[src/rtl/note_scheduler.sv]
// note_scheduler: shares one square-wave tone generator among eight piano
// key enables (C D E F G A B C2). Keys are synchronized, optionally debounced,
// and held keys are played one at a time in ascending round-robin order with
// a fixed dwell per note (arpeggiated chord).
//
// Build option: define NOTE_SCHED_DEBOUNCE_EN to add a per-key debounce filter
// of DB_CYCLES stable cycles; otherwise keys follow the synchronizer directly.
module note_scheduler #(
  parameter int DWELL     = 2500000,
  parameter int DB_CYCLES = 250000
) (
  input  logic        clk,
  input  logic        rst_n,
  input  logic [7:0]  en,
  output logic        note_on,
  output logic [2:0]  note_idx,
  output logic [17:0] half_period,
  output logic        note_change
);

  localparam int CW = (DWELL > 2) ? $clog2(DWELL) : 1;

  // Elaboration-time guard on parameter ranges.
  if (DWELL < 2 || DB_CYCLES < 1) begin : g_bad_param
    $error("note_scheduler: DWELL must be >= 2 and DB_CYCLES >= 1");
  end

  typedef enum logic {S_IDLE, S_PLAY} state_t;

  logic [7:0]    r_sync1, r_sync2;
  logic [7:0]    w_keys;
  state_t        r_state, w_state_nxt;
  logic [CW-1:0] r_cnt, w_cnt_nxt;
  logic [2:0]    r_idx, w_idx_nxt;
  logic          r_note_on, r_chg, w_chg_nxt;
  logic [17:0]   r_half;
  logic [2:0]    w_next, w_lowest;

  // Two-flop synchronizer; en is asynchronous to clk.
  always_ff @(posedge clk or negedge rst_n) begin
    if (!rst_n) begin
      r_sync1 <= '0;
      r_sync2 <= '0;
    end else begin
      r_sync1 <= en;
      r_sync2 <= r_sync1;
    end
  end

`ifdef NOTE_SCHED_DEBOUNCE_EN
  localparam int DW = $clog2(DB_CYCLES + 1);

  logic [7:0]         r_keys;
  logic [7:0][DW-1:0] r_db_cnt;

  // Per-key filter: a key flips only after the synchronized input has
  // disagreed with it for DB_CYCLES cycles in a row; any agreeing cycle
  // restarts the count.
  always_ff @(posedge clk or negedge rst_n) begin
    if (!rst_n) begin
      r_keys   <= '0;
      r_db_cnt <= '0;
    end else begin
      for (int i = 0; i < 8; i++) begin
        if (r_sync2[i] == r_keys[i]) begin
          r_db_cnt[i] <= '0;
        end else if (r_db_cnt[i] == DW'(DB_CYCLES - 1)) begin
          r_keys[i]   <= r_sync2[i];
          r_db_cnt[i] <= '0;
        end else begin
          r_db_cnt[i] <= r_db_cnt[i] + 1'b1;
        end
      end
    end
  end

  assign w_keys = r_keys;
`else
  assign w_keys = r_sync2;
`endif

  // Next held key strictly above cur, wrapping 7->0; returns cur if none.
  function automatic logic [2:0] f_next_above(input logic [7:0] k,
                                              input logic [2:0] cur);
    logic [2:0] r, j;
    logic       found;
    r     = cur;
    found = 1'b0;
    for (int s = 1; s < 8; s++) begin
      j = cur + 3'(s);
      if (!found && k[j]) begin
        r     = j;
        found = 1'b1;
      end
    end
    return r;
  endfunction

  // Lowest held key (0 if none held; caller qualifies with |k).
  function automatic logic [2:0] f_lowest(input logic [7:0] k);
    logic [2:0] r;
    r = '0;
    for (int i = 7; i >= 0; i--)
      if (k[i]) r = 3'(i);
    return r;
  endfunction

  // Half-period counts for a 50 MHz clock.
  function automatic logic [17:0] f_half(input logic [2:0] idx);
    logic [17:0] r;
    case (idx)
      3'd0:    r = 18'd95556;
      3'd1:    r = 18'd85131;
      3'd2:    r = 18'd75843;
      3'd3:    r = 18'd71586;
      3'd4:    r = 18'd63776;
      3'd5:    r = 18'd56818;
      3'd6:    r = 18'd50619;
      default: r = 18'd47778;
    endcase
    return r;
  endfunction

  assign w_next   = f_next_above(w_keys, r_idx);
  assign w_lowest = f_lowest(w_keys);

  // Scheduler state, dwell counter and all outputs are registered together.
  always_ff @(posedge clk or negedge rst_n) begin
    if (!rst_n) begin
      r_state   <= S_IDLE;
      r_cnt     <= '0;
      r_idx     <= '0;
      r_note_on <= 1'b0;
      r_chg     <= 1'b0;
      r_half    <= '0;
    end else begin
      r_state   <= w_state_nxt;
      r_cnt     <= w_cnt_nxt;
      r_idx     <= w_idx_nxt;
      r_note_on <= (w_state_nxt == S_PLAY);
      r_chg     <= w_chg_nxt;
      r_half    <= (w_state_nxt == S_PLAY) ? f_half(w_idx_nxt) : 18'd0;
    end
  end

  // Next-state logic: all-off beats current-key release beats dwell expiry.
  always_comb begin
    w_state_nxt = r_state;
    w_idx_nxt   = r_idx;
    w_cnt_nxt   = r_cnt;
    w_chg_nxt   = 1'b0;
    case (r_state)
      S_IDLE: begin
        if (|w_keys) begin
          w_state_nxt = S_PLAY;
          w_idx_nxt   = w_lowest;
          w_cnt_nxt   = CW'(DWELL - 1);
          w_chg_nxt   = 1'b1;
        end
      end
      S_PLAY: begin
        if (w_keys == 8'h00) begin
          // note_idx keeps its last value while idle
          w_state_nxt = S_IDLE;
        end else if (!w_keys[r_idx]) begin
          w_idx_nxt = w_next;
          w_cnt_nxt = CW'(DWELL - 1);
          w_chg_nxt = 1'b1;
        end else if (r_cnt == '0) begin
          // solo key simply restarts its dwell with no pulse
          w_cnt_nxt = CW'(DWELL - 1);
          if (w_next != r_idx) begin
            w_idx_nxt = w_next;
            w_chg_nxt = 1'b1;
          end
        end else begin
          w_cnt_nxt = r_cnt - 1'b1;
        end
      end
      default: w_state_nxt = S_IDLE;
    endcase
  end

  assign note_on     = r_note_on;
  assign note_idx    = r_idx;
  assign half_period = r_half;
  assign note_change = r_chg;

endmodule

[config.mk]
export PLATFORM = ihp-sg13g2
export DESIGN_NAME = note_scheduler
export DESIGN_NICKNAME = d
export VERILOG_FILES = /design/src/rtl/note_scheduler.sv
export SDC_FILE = /design/constraint.sdc
export NUM_CORES = 1
export LEC_CHECK = 0
export ABC_CLOCK_PERIOD_IN_PS = 3100
export BUFFER_PORTS_ARGS = -buffer_cell sg13g2_buf_2
export CAP_MARGIN = 15
export CORE_MARGIN = 18
export CORE_UTILIZATION = 28
export CTS_BUF_LIST = sg13g2_buf_8
export CTS_CLUSTER_DIAMETER = 40
export DETAILED_ROUTE_END_ITERATION = 10
export PLACE_DENSITY = 0.43
export SYNTH_ARGS = -nofsm -noshare
export SYNTH_HDL_FRONTEND = slang
export SYNTH_SLANG_ARGS = --single-unit
[constraint.sdc]
create_clock -name clk -period 3.1 [get_ports clk]
set_input_delay 0.155 -clock clk [delete_from_list [all_inputs] [get_ports clk]]
set_output_delay 0.155 -clock clk [all_outputs]
set_load 0.005 [all_outputs]
**After elaboration in Yosys (flattened, before gate mapping)**

Index checks and enable logic that the tools add are counted.

- Bits in read-only memories: 0
- Output and inout bits: 23
- Memories kept: 0
- Input port bits: 10
- Bits in latches: 0
- Word-level logic and storage cells: 108
- Flip-flop bits (word level): 61
- RAM bits: 0

- Shifts and indexed selects: 0
- $add $sub $neg: 8
- Reduce and logical (&&, ||, !) cells: 17
- Div/mod/pow operators: 0
- Order comparisons: 8
- Mux-type cells: 58
- Equality and inequality tests: 9
- $mul: 0
- Bitwise gates (word level): 1

Operators by type and width:

| cell | count |
|---|---|
| $pmux W17 S7 | 1 |
| $mux W22 | 4 |
| $mux W3 | 20 |
| $pmux W22 S2 | 1 |
| $lt A3 B4 Y1 const B | 8 |
| $bmux W1 S3 | 8 |
| $logic_not A22 Y1 | 1 |
| $sub A22 B1 Y22 const B | 1 |
| $mux W1 | 20 |
| $mux W18 | 1 |
| $add A3 B3 Y3 const B | 4 |
| $eq A3 B3 Y1 const B | 3 |
| $logic_not A8 Y1 | 1 |
| $reduce_or A8 Y1 | 1 |
| $add A3 B2 Y3 const B | 2 |
| $eq A3 B2 Y1 const B | 2 |
| $logic_and A1 B1 Y1 | 6 |
| $logic_not A1 Y1 | 6 |
| $pmux W3 S2 | 1 |
| $ne A2 B2 Y1 const B | 2 |
| $pmux W1 S2 | 2 |
| $add A3 B1 Y3 const B | 1 |
| $eq A3 B1 Y1 const B | 1 |
| $logic_not A3 Y1 | 1 |
| other kinds (3) | 3 |

**Logic depth before layout (Yosys ltp)**

Gate-level depths: netlist (run 1).

- Word-level depth: 31
- Gate-level depth with buffers: 13

**Worst setup path before layout (run 1)**

OpenSTA, ideal clock, no wires.

- Path kind: register to register
- Start: register r_idx[1], in the netlist note_idx[1]
- End: register r_half[11], in the netlist half_period[11]
- Path slack: 1.122 ns
- Path buffers: 3
- Library setup time: 0.147 ns
- Data required time: 2.953 ns
- Arrival: 1.832 ns
- Cell stages (with the launch flop): 13
- Cell sequence: dfrbpq_1 buf_16 buf_8 mux2_1 mux2_1 mux2_1 a21o_1 a221oi_1 nor2_1 a221oi_1 buf_8 and3_1 a221oi_1

- Word-level cells in the longest chain between the ends: 31
- Elaborated cells between the ends (all ways): 64
- Those cells by class: add/sub: 7; eq/ne: 7; mux: 37; reduce/logical: 13

Ends and longest elaborated chain:

| element | RTL line | text |
|---|---|---|
| start, declared | 34 | `logic [2:0] r_idx, w_idx_nxt;` |
| start signal, assigned | 139 | `r_idx <= w_idx_nxt;` |
| $add A3 B1 Y3 | 90 | `j = cur + 3'(s);` |
| $bmux W1 S3 | 91 | `if (!found && k[j]) begin` |
| $mux W1 (not written as such) | 91 |  |
| $mux W1 | 91 |  |
| $logic_not A1 Y1 | 91 |  |
| $logic_and A1 B1 Y1 | 91 |  |
| $mux W1 | 91 |  |
| $logic_not A1 Y1 | 91 |  |
| [16 not listed] | - |  |
| $mux W3 | 169 | `end else if (r_cnt == '0) begin` |
| $mux W3 * | 165 | `end else if (!w_keys[r_idx]) begin` |
| $mux W3 * | 162 | `if (w_keys == 8'h00) begin` |
| $pmux W3 S2 * | 152 | `case (r_state)` |
| via w_idx_nxt[2] | 34 |  |
| $eq A3 B3 Y1 (tied with other cells) | 111 | `case (idx)` |
| $pmux W17 S7 * | 111 |  |
| $mux W18 * | 142 | `r_half <= (w_state_nxt == S_PLAY) ? f_half(w_idx_nxt) : 18'd0;` |
| end signal, assigned | 142 |  |
| end, declared | 36 | `logic [17:0] r_half;` |

The timed path passes the listed nets; every way through them passes the cells marked *. The select of a mux whose other input is x is not followed.
A chain may end at the register's enable or synchronous reset.

**Final worst setup path (run 1)**

- Start: register r_idx[1], in the netlist note_idx[1]
- End: register r_half[12], in the netlist half_period[12]

- Word-level cells in the longest chain between the ends: 31
- Elaborated cells between the ends (all ways): 64
- Those cells by class: add/sub: 7; eq/ne: 7; mux: 37; reduce/logical: 13

Ends and longest elaborated chain:

| element | RTL line | text |
|---|---|---|
| $add A3 B1 Y3 | 90 |  |
| $bmux W1 S3 | 91 |  |
| $mux W1 (not written as such) | 91 |  |
| $mux W1 | 91 |  |
| $logic_not A1 Y1 | 91 |  |
| $logic_and A1 B1 Y1 | 91 |  |
| $mux W1 | 91 |  |
| $logic_not A1 Y1 | 91 |  |
| [15 not listed] | - |  |
| $mux W3 | 172 | `if (w_next != r_idx) begin` |
| $mux W3 | 169 |  |
| $mux W3 | 165 |  |
| $mux W3 | 162 |  |
| $pmux W3 S2 * | 152 |  |
| $eq A3 B3 Y1 (tied with other cells) | 111 |  |
| $pmux W17 S7 * | 111 |  |
| $mux W18 * | 142 |  |

Mark *: on every way between the ends. The rest lies on a longest branch, timed or not. The select of a mux whose other input is x is not followed.

==> summary.md, run 1 <==
| Metric | Value |
|---|---|
| GRT Total Usage | `4.46%` |
| CP max stage delay | `0.37 ns` |
| Final-layout fill cell count | `1,436` |
| WL Metal4 | `102 um` |
| Failing checks | `fanout limit` |
| Vias in the first global route | `2,827` |
| TritonCTS clock tree | `built` |
| HPWL after DPL | `8440 um` |
| Total power | `0.00368 W` |
| Clock Pin Slew Worst Setup and Hold Paths | `0.03 ns` |
| Post-route ant nets | `0` |
| Status | `finished with violations` |
| Synth Area per Inst | `17.6 um2` |
| Syn-to-layout area delta | `13.7%` |
| Synth area leader | `dfrbpq_1` |
| Max cap viols | `0` |
| CP Launch Type | `register` |
| YS warnings | `1` |
| FF+latch area | `0.00294 mm2` |
| Fmax | `387 MHz` |
| TNS Setup | `0 ns` |
| Most frequent CP cell | `buf_1` |
| DP Cell Count | `396` |
| Post-Syn Area | `0.00617 mm2` |
| Final period util | `83.4%` |
| Crit-path cells | `buf_1 -> buf_1 -> mux2_1 -> mux4_1 -> nor4_1 -> and4_1 -> or2_1 -> nor2_1 -> a221oi_1 -> buf_2 -> or3_1 -> and3_1` |
| Crit. End Element | `register` |
| Final Max Slew Viols | `0` |
| CTS resizes | `0` |
| Final Hold Viols | `0` |
| Metal2 WL | `5590 um` |
| Max FO, Critical Path | `8` |
| Final non-filler cell total | `425` |
| Number of library cell types mapped by synthesis | `34` |
| WL Metal3 | `5120 um` |
| Post-synth top flop | `dfrbpq_1` |
| WL/cell | `25.4 um` |
| Slowest-stage cell, CP | `a221oi_1` |
| Starting DRT DRC Count | `152` |
| Clk sinks | `60` |
| Cells after Synth | `351` |
| Final Skew | `0.00359 ns` |
| Via count | `2,670` |
| First-pass GRT wire length | `17,500 um` |
| Largest net degree at the start of global routing | `17` |
| Diodes inserted | `0` |
| Root Driver | `buf_8` |
| Worst VDD drop | `4.78 mV` |
| Critical path type | `register to register` |
| Die Height | `184 um` |
| Initial antenna violation count | `0` |
| Worst-Skew Late Latency | `0.22 ns` |
| P per Cell Area | `524 mW/mm2` |
| I/O Pins | `33` |
| Port Buffers | `31` |
| Core Footprint | `0.0218 mm2` |
| Reg2Reg Depth | `12` |
| Data required, critical path | `3.20 ns` |
| Remaining global-route overflow | `0` |
| RSZ-0062 raised after global routing | `false` |
| Clock Path Buffers | `2` |
| Syn Nets | `361` |
| Nets | `433` |
| Total CTS buffers | `17` |
| Ratio of cells with drive above 1 in the final layout | `12.5%` |
| LEAKAGE | `960 nW` |
| Worst r2r dst | `half_period[12]` |
| GPL Wtd Cong | `0.485` |
| Top Metal Used | `Metal4` |
| DIE AREA | `0.0340 mm2` |
| Yosys top cell area share | `47.6%` |
| Maximum level of the CTS H-tree | `4` |
| Synth top area cells | `dfrbpq_1 48%, mux4_1 6.2%, mux2_1 4.4%` |
| Final wirelength | `10,800 um` |
| # DRC | `0` |
| Slew headroom | `81.3%` |
| Area of the multi-input gates | `0.00286 mm2` |
| Reg-to-Reg Start | `note_idx[1]` |
| # rows | `39` |
| Via density | `6.28` |
| Sequential area share after synthesis | `47.6%` |
| Worst Path Arrival | `2.69 ns` |
| Post-synthesis register bit count | `60` |
| Tmin final | `2.58 ns` |
| Tap cell count | `0` |
| Drt pass-1 iters | `4` |
| Synth cell count leaders | `60 x dfrbpq_1, 34 x nor2_1, 26 x a21oi_1` |
| Final Setup Violations | `0` |
| Worst Tran Pin Value | `0.468 ns` |
| Reg2Reg Setup Slack | `0.52 ns` |
| Max-fanout violation count | `1` |
| Most common cell in the netlist | `dfrbpq_1` |
| Die Width | `184 um` |
| Hold WC Path Type | `input port to async pin` |
| Effective utilization at floorplan | `28.3%` |
## critical path: cells and delay by family (launching register included)
family / cells / cell delay (ns)
simple gates: 6 / 0.77
buf+inv: 3 / 0.63
mux: 2 / 0.44
compound gates: 1 / 0.37
flops: 1 / 0.24
## sequential cells by signal (all words and copies together) (netlist names)
register     count
r_cnt           22
half_period     17
r_sync1          8
r_sync2          8
note_idx         3
note_change      1
note_on          1
## per-layer routing
metal	track usage (%)	vias to the layer above
Metal5	0	-
Metal4	0	0
Metal3	7.45	28
Metal2	10.7	1215
Metal1	-	1427
## through the flow
step / setup WS [ns] / instance area (um2) / util [%] / hold WS, ns
floorplan: 1.12 / 6170 / - / 0.184
global placement: 0.603 / 6460 / 29.7 / 0.185
detailed placement: 0.527 / 6460 / 29.7 / 0.184
CTS: 0.529 / 6900 / 31.7 / 0.000944
global route: 0.301 / 7020 / 32.2 / 0.159
finish: 0.515 / 7020 / 32.2 / 0.170
## how the worst max path moves through the flow
stage                     slack [ns]   startpoint  cells past startpoint               to
final                           0.52  note_idx[1]                     12  half_period[12]
after detailed placement        0.53  note_idx[1]                     12  half_period[12]
after global routing            0.30  note_idx[1]                     12  half_period[12]
after global placement          0.60  note_idx[1]                     12  half_period[12]
after floorplan                 1.12  note_idx[1]                     12  half_period[11]
after CTS                       0.53  note_idx[1]                     12  half_period[12]
## cell type report
cell class	count	area share (%)
multi-input cells	250	40.8
clock inverters	4	0.310
flip-flops and latches	60	41.9
clock buffers	17	5.71
tie cells	1	0.103
inverters	17	1.42
repair buffers	76	9.75
## power by group
group          internal (W)  total [W]  switching [W]
Sequential          0.00130    0.00136      0.0000549
Combinational      0.000815    0.00170       0.000886
Clock              0.000401   0.000616       0.000214
Total               0.00252    0.00368        0.00116
## layout by cell type, fill, tap and decap left out
cell	netlist	final
and4_1	2	2
nor3_1	8	8
nor2b_1	9	9
xor2_1	6	6
xnor2_1	11	11
inv_4	1	1
a22oi_1	2	2
and3_1	4	4
dfrbpq_1	60	60
buf_2	4	33
buf_8	2	17
buf_1	14	35
mux4_1	10	10
or2_1	4	4
nor3_2	1	1
a21oi_1	26	26
a21o_1	11	11
nand3_1	10	10
or3_1	10	10
nand3b_1	3	3
inv_2	1	1
nand4_1	1	1
o21ai_1	20	20
nor4_1	8	8
a221oi_1	8	8
inv_1	15	19
nor2_1	34	34
nand2_1	24	24
dlygate4sd3_1	0	8
nand2b_1	12	12
and2_1	11	11
tielo	1	1
mux2_1	15	15
## logic make-up (layout without fill, tap and decap cells)
kind of cell,Yosys count,count (layout),share of synthesized area (%)
muxes,25,25,10.6
and+or+nand+nor,141,141,20.6
DFF,60,60,47.6
xor gates and xnor gates,17,17,4.00
AOI/OAI and AO/OA,67,67,11.3
other,1,1,0.118
buffers and inverters,40,114,5.82
## timing repair
item | CTS | global route
setup buffers | 0 | 0
hold endpoints to repair | 1 | 7
hold buffers | 1 | 7
No activity file was read; power rests on OpenSTA's default activity.
==> inputs of run 2 (changes only) <==
Settings changed: ABC_CLOCK_PERIOD_IN_PS 3100 to 2200, PLACE_DENSITY 0.43 to 0.44.
Clock period 3.1 ns to 2.2 ns, I/O delays scaled along.
==> run 2 against run 1 <==
Compared with the run above:
- the flow still finishes with violations (fanout limit)
- highest routed layer unchanged
- clock-buffer cell count unchanged
- core utilization up 1.6 points
- critical endpoint is now half_period[10]
- via count up 4.0%
- register-to-register slack worse by 0.39 ns
- die area unchanged
- final cell count up 7.1%
==> summary.md, run 2 (same netlist as run 1, synthesis figures left out) <==
| Metric | Value |
|---|---|
| Status | `finished with violations (unchanged)` |
| Failing checks | `fanout limit (unchanged)` |
| Final-layout fill cell count | `1,433 (was 1,436)` |
| Clock share of power | `15.7% (was 16.8%)` |
| Drt pass-1 iters | `4 (unchanged)` |
| Die Width | `184 um (unchanged)` |
| Clk sinks | `60 (unchanged)` |
| Syn-to-layout area delta | `19.4% (was 13.7%)` |
| Maximum level of the CTS H-tree | `4 (unchanged)` |
| Post-route ant nets | `0 (unchanged)` |
| TritonCTS clock tree | `built (unchanged)` |
| Clock Pin Slew Worst Setup and Hold Paths | `0.03 ns (about the same)` |
| Commonest non-fill, non-tap cells in the layout | `58 x dfrbpq_1, 48 x buf_1, 44 x buf_2 (was 60 x dfrbpq_1, 35 x buf_1, 34 x nor2_1)` |
| Slew headroom | `83.9% (was 81.3%)` |
| Critical path type | `register to register (unchanged)` |
| Via count | `2,777 (was 2,670)` |
| Total CTS buffers | `17 (unchanged)` |
| Max FO, Critical Path | `5 (was 8)` |
| First-pass GRT wire length | `18,400 um (was 17,500 um)` |
| Via density | `6.10 (was 6.28)` |
| Effective utilization at floorplan | `28.3% (unchanged)` |
| Register share of total power | `34.3% (was 36.9%)` |
| Most common cell after layout, fill and taps aside | `dfrbpq_1 (unchanged)` |
| Initial antenna violation count | `0 (unchanged)` |
| Max-fanout violation count | `1 (unchanged)` |
| Reg-to-Reg Start | `note_idx[1] (unchanged)` |
| LEAKAGE | `939 nW (was 960 nW)` |
| Worst r2r dst | `half_period[10] (was half_period[12])` |
| Worst-Skew Late Latency | `0.22 ns (about the same)` |
| Vias in the first global route | `2,890 (was 2,827)` |
| Top reg by flops | `r_cnt (unchanged)` |
| Core Footprint | `0.0218 mm2 (unchanged)` |
| Final instance area | `0.00737 mm2 (was 0.00702 mm2)` |
| Diodes inserted | `0 (unchanged)` |
| Worst VDD drop | `7.98 mV (was 4.78 mV)` |
| Reg2Reg Depth | `11 (was 12)` |
| Sw Share | `31.0% (was 31.4%)` |
| # rows | `39 (unchanged)` |
| TNS Setup | `0 ns (unchanged)` |
| # DRC | `0 (unchanged)` |
| Final Skew | `0.00713 ns (was 0.00359 ns)` |
| CP Launch Type | `register (unchanged)` |
| Remaining global-route overflow | `0 (unchanged)` |
| Hold WC Path Type | `input port to async pin (unchanged)` |
| P per Cell Area | `757 mW/mm2 (was 524 mW/mm2)` |
| Final wirelength | `11,300 um (was 10,800 um)` |
| Worst Tran Pin Value | `0.404 ns (was 0.468 ns)` |
| Final period util | `94.2% (was 83.4%)` |
| Most frequent CP cell | `a21o_1 (was buf_1)` |
| Tap cell count | `0 (unchanged)` |
| Fmax | `483 MHz (was 387 MHz)` |
| GRT Total Usage | `4.74% (was 4.46%)` |
| WL/cell | `24.9 um (was 25.4 um)` |
| Largest net degree at the start of global routing | `17 (unchanged)` |
| Crit-path cells | `buf_2 -> mux2_1 -> mux4_1 -> a21o_1 -> a21o_1 -> a221oi_1 -> or3_1 -> and3_2 -> buf_1 -> xnor2_1 -> a21o_1 (was buf_1 -> buf_1 -> mux2_1 -> mux4_1 -> nor4_1 -> and4_1 -> or2_1 -> nor2_1 -> a221oi_1 -> buf_2 -> or3_1 -> and3_1)` |
| Final Max Slew Viols | `0 (unchanged)` |
| Crit. End Element | `register (unchanged)` |
| Reg2Reg Setup Slack | `0.13 ns (was 0.52 ns)` |
| Root Driver | `buf_8 (unchanged)` |
| Nets | `463 (was 433)` |
| Logic pwr share | `50.0% (was 46.3%)` |
| Die Height | `184 um (unchanged)` |
| RSZ-0062 raised after global routing | `false (unchanged)` |
| Hold slack | `0.121 ns (was 0.170 ns)` |
| HPWL after DPL | `8760 um (was 8440 um)` |
| I/O Pins | `33 (unchanged)` |
| Data required, critical path | `2.31 ns (was 3.20 ns)` |
| End point of the critical path | `half_period[10] (was half_period[12])` |
| Slowest-stage cell, CP | `a221oi_1 (unchanged)` |
| Max cap viols | `0 (unchanged)` |
| Final Hold Viols | `0 (unchanged)` |
| GPL Wtd Cong | `0.470 (was 0.485)` |
| CP Launch Point | `note_idx[1] (unchanged)` |
| Tmin final | `2.07 ns (was 2.58 ns)` |
| Final Setup Violations | `0 (unchanged)` |
| Pint | `0.00385 W (was 0.00252 W)` |
| Switching pwr | `0.00173 W (was 0.00116 W)` |
| Starting DRT DRC Count | `146 (was 152)` |
| Worst Path Arrival | `2.18 ns (was 2.69 ns)` |
| Ratio of cells with drive above 1 in the final layout | `17.4% (was 12.5%)` |
| Clock Path Buffers | `2 (unchanged)` |
| Port Buffers | `31 (unchanged)` |
| CP max stage delay | `0.24 ns (was 0.37 ns)` |
| Area after DPL | `0.00666 mm2 (was 0.00646 mm2)` |
| Max FFs per register | `22 (unchanged)` |
| DIE AREA | `0.0340 mm2 (unchanged)` |
==> run 2: worst min path at each step <==
stage                     end  slack (ns)  depth (start not counted)        from
2_1_floorplan      r_sync1[0]        0.14                          0       en[0]
3_3_place_gp       r_sync2[5]        0.18                          0  r_sync1[5]
3_5_place_dp       r_sync2[5]        0.18                          0  r_sync1[5]
4_1_cts        half_period[2]        0.12                          1       rst_n
5_1_grt        half_period[2]        0.11                          1       rst_n
6_report       half_period[2]        0.12                          1       rst_n
==> run 2: cell type report <==
type	instances	area [um2]	area share, %
Inverter	17	102	1.38
Clock buffer	17	401	5.44
Sequential cell	60	2940	39.9
Clock inverter	4	21.8	0.295
Tie cell	1	7.26	0.0985
Timing Repair Buffer	106	1000	13.6
Multi-Input combinational cell	250	2890	39.3
==> run 2: power by group through the flow <==
stage,Combinational [W],Sequential [W],Clock [W]
after global placement,0.00263,0.00192,0
after CTS,0.00265,0.00191,0.000900
final,0.00279,0.00191,0.000878
after floorplan,0.00192,0.00190,0
after global routing,0.00311,0.00193,0.000944
after detailed placement,0.00262,0.00192,0
==> run 2: metrics by stage <==
step	setup slack [ns]	instances	util [%]	power (W)
final	0.128	455	33.8	0.00558
after global routing	0.0000455	455	33.8	0.00598
after CTS	0.00479	446	33.1	0.00546
after detailed placement	0.0112	416	30.5	0.00453
after global placement	0.0118	416	30.5	0.00455
after floorplan	0.222	351	-	0.00383
==> run 2: layer usage <==
layer   routed length, um  GRT usage, %
Metal2               5950          11.6
Metal3               5250          7.75
Metal4                129             0
Metal5                  0             0
==> run 2: critical path, delay by kind of cell (launching register included) <==
family	cells	cell delay (ns)
AOI/OAI and AO/OA	4	0.67
muxes	2	0.42
and+or+nand+nor	2	0.31
buffers and inverters	2	0.21
DFF	1	0.21
xor gates and xnor gates	1	0.13
==> run 2: what timing repair did <==
action,in CTS,in global routing
pin swaps,1,8
hold buffers,8,0
setup endpoints to repair,4,16
setup buffers,1,9
gates resized for setup,1,19
hold endpoints to repair,8,0
==> inputs of run 3 (changes only) <==
Settings changed: ABC_CLOCK_PERIOD_IN_PS 2200 to 2600, PLACE_DENSITY 0.44 to 0.43, SKIP_CTS_REPAIR_TIMING from default to 1.
Clock period 2.2 ns to 2.6 ns, I/O delays scaled along.
==> run 3 against run 2 <==
Compared with the run above:
- the run still ends with fanout limit unresolved
- routed wire length up 0.38%
- via count down 2.7%
- global-route usage about the same
- non-clock buffer count down 14
- critical endpoint is now half_period[8]
==> summary.md, run 3 (same netlist as run 1, synthesis figures left out) <==
| Metric | Value |
|---|---|
| Area of the multi-input gates | `0.00286 mm2 (was 0.00289 mm2)` |
| DP Cell Count | `407 (was 416)` |
| P per Cell Area | `629 mW/mm2 (was 757 mW/mm2)` |
| Diodes inserted | `0 (unchanged)` |
| Slew headroom | `82.6% (was 83.9%)` |
| Final Setup Violations | `0 (unchanged)` |
| Crit. End Element | `register (unchanged)` |
| Final non-filler cell total | `441 (was 455)` |
| Data required, critical path | `2.68 ns (was 2.31 ns)` |
| Tmin final | `2.34 ns (was 2.07 ns)` |
| Final instance area | `0.00714 mm2 (was 0.00737 mm2)` |
| Max FFs per register | `22 (unchanged)` |
| Crit-path cells | `buf_2 -> buf_2 -> mux4_1 -> and2_1 -> or3_1 -> nor3_2 -> a221oi_1 -> o21ai_1 -> and3_1 -> buf_1 -> xnor2_1 -> a221oi_1 (was buf_2 -> mux2_1 -> mux4_1 -> a21o_1 -> a21o_1 -> a221oi_1 -> or3_1 -> and3_2 -> buf_1 -> xnor2_1 -> a21o_1)` |
| DIE AREA | `0.0340 mm2 (unchanged)` |
| Final worst setup slack | `0.263 ns (was 0.128 ns)` |
| Ratio of cells with drive above 1 in the final layout | `12.9% (was 17.4%)` |
| Register share of total power | `35.8% (was 34.3%)` |
| Worst VDD drop | `7.63 mV (was 7.98 mV)` |
| Tap cell count | `0 (unchanged)` |
| Max FO, Critical Path | `8 (was 5)` |
| TNS Setup | `0 ns (unchanged)` |
| I/O Pins | `33 (unchanged)` |
| Via count | `2,702 (was 2,777)` |
| WL Metal3 | `5250 um (about the same)` |
| Pint | `0.00307 W (was 0.00385 W)` |
| Failing checks | `fanout limit (unchanged)` |
| Max-fanout violation count | `1 (unchanged)` |
| Worst Tran Pin Value | `0.436 ns (was 0.404 ns)` |
| Port Buffers | `31 (unchanged)` |
| HPWL after DPL | `8900 um (was 8760 um)` |
| Area after DPL | `0.00655 mm2 (was 0.00666 mm2)` |
| CP max stage delay | `0.25 ns (was 0.24 ns)` |
| Post-route ant nets | `0 (unchanged)` |
| Sw Share | `31.7% (was 31.0%)` |
| Fmax | `428 MHz (was 483 MHz)` |
| First-pass GRT wire length | `18,300 um (was 18,400 um)` |
| Remaining global-route overflow | `0 (unchanged)` |
| Logic pwr share | `47.7% (was 50.0%)` |
| WL Metal4 | `252 um (was 129 um)` |
| Status | `finished with violations (unchanged)` |
| Final Max Slew Viols | `0 (unchanged)` |
| Clk sinks | `60 (unchanged)` |
| Final period util | `89.9% (was 94.2%)` |
| Max cap viols | `0 (unchanged)` |
| Die Width | `184 um (unchanged)` |
| Worst path buffer plus inverter count | `3 (was 2)` |
| Clock Pin Slew Worst Setup and Hold Paths | `0.03 ns (about the same)` |
| Final-layout fill cell count | `1,428 (was 1,433)` |
| Top Family by Delay on Critical Path | `simple AND/OR/NAND/NOR gates (was compound AO/OA/AOI/OAI gates)` |
| Hold WC Path Type | `input port to async pin (unchanged)` |
| CP Launch Type | `register (unchanged)` |
| FF+latch area | `0.00294 mm2 (about the same)` |
| Worst Path Arrival | `2.41 ns (was 2.18 ns)` |
| Post-place setup slack | `0.200 ns (was 0.0112 ns)` |
| Worst-Skew Late Latency | `0.22 ns (about the same)` |
| Syn-to-layout area delta | `15.7% (was 19.4%)` |
| GPL Wtd Cong | `0.483 (was 0.470)` |
| Maximum level of the CTS H-tree | `4 (unchanged)` |
| GRT Total Usage | `4.71% (was 4.74%)` |
| Total CTS buffers | `17 (unchanged)` |
| Core Footprint | `0.0218 mm2 (unchanged)` |
| Top reg by flops | `r_cnt (unchanged)` |
| WL/cell | `25.8 um (was 24.9 um)` |
| Die Height | `184 um (unchanged)` |
| Final wirelength | `11,400 um (was 11,300 um)` |
| TritonCTS clock tree | `built (unchanged)` |
| Nets | `449 (was 463)` |
| Largest net degree at the start of global routing | `17 (unchanged)` |
| Metal2 WL | `5870 um (was 5950 um)` |
| # rows | `39 (unchanged)` |
| Root Driver | `buf_8 (unchanged)` |
| Clock Path Buffers | `2 (unchanged)` |
| Effective utilization at floorplan | `28.3% (unchanged)` |
| Commonest non-fill, non-tap cells in the layout | `60 x dfrbpq_1, 47 x buf_1, 37 x buf_2 (was 58 x dfrbpq_1, 48 x buf_1, 44 x buf_2)` |
| Most common cell after layout, fill and taps aside | `dfrbpq_1 (unchanged)` |
| Critical path type | `register to register (unchanged)` |
| Switching pwr | `0.00143 W (was 0.00173 W)` |
| Final Hold Viols | `0 (unchanged)` |
| Reg-to-Reg Start | `note_idx[1] (unchanged)` |
| RSZ-0062 raised after global routing | `false (unchanged)` |
| LEAKAGE | `953 nW (was 939 nW)` |
| Via density | `6.13 (was 6.10)` |
| # DRC | `0 (unchanged)` |
| Clock share of power | `16.5% (was 15.7%)` |
| Starting DRT DRC Count | `135 (was 146)` |
| Initial antenna violation count | `0 (unchanged)` |
| CP Launch Point | `note_idx[1] (unchanged)` |
| Vias in the first global route | `2,902 (was 2,890)` |
| Final Skew | `0.00398 ns (was 0.00713 ns)` |
| Slowest-stage cell, CP | `dfrbpq_1 (was a221oi_1)` |
| Drt pass-1 iters | `4 (unchanged)` |
==> run 3: path summary, 6_finish.rpt <==
| kind | endpoint | slack (ns) | cells after the start |
|---|---|---|---|
| max | half_period[8] | 0.26 | 12 |
| max in group asynchronous | r_sync2[2] | 1.75 | 4 |
| max reg2reg | half_period[8] | 0.26 | 12 |
| min in group clk | r_sync2[4] | 0.19 | 0 |
| min | half_period[16] | 0.11 | 1 |
| min reg2reg | r_sync2[4] | 0.19 | 0 |
==> run 3: routing by layer <==
| layer | up-vias | share of wire [%] | GRT usage [%] |
|---|---|---|---|
| Metal5 | - | 0 | 0 |
| Metal4 | 0 | 2.2 | 0.119 |
| Metal2 | 1224 | 52 | 11.4 |
| Metal3 | 26 | 46 | 7.76 |
| Metal1 | 1452 | - | - |
==> run 3: cell type report <==
type / instances / area share [%]
Multi-Input combinational cell: 250 / 40.1
Sequential cell: 60 / 41.2
Clock inverter: 4 / 0.305
Timing Repair Buffer: 92 / 11.3
Inverter: 17 / 1.40
Tie cell: 1 / 0.102
Clock buffer: 17 / 5.61
==> run 3: power by group through the flow <==
stage | clock (W) | sequential (W) | combinational (W)
finish | 0.000742 | 0.00161 | 0.00214
CTS | 0.000767 | 0.00161 | 0.00209
global route | 0.000806 | 0.00162 | 0.00240
global placement | 0 | 0.00162 | 0.00210
floorplan | 0 | 0.00161 | 0.00163
detailed placement | 0 | 0.00162 | 0.00209
==> run 3: per-stage QoR <==
step	util (%)	hold slack (ns)	total power (W)
floorplan	-	0.162	0.00324
global placement	30.0	0.185	0.00372
detailed placement	30.0	0.185	0.00370
CTS	32.0	-0.0155	0.00447
global route	32.8	0.0971	0.00483
finish	32.8	0.105	0.00449
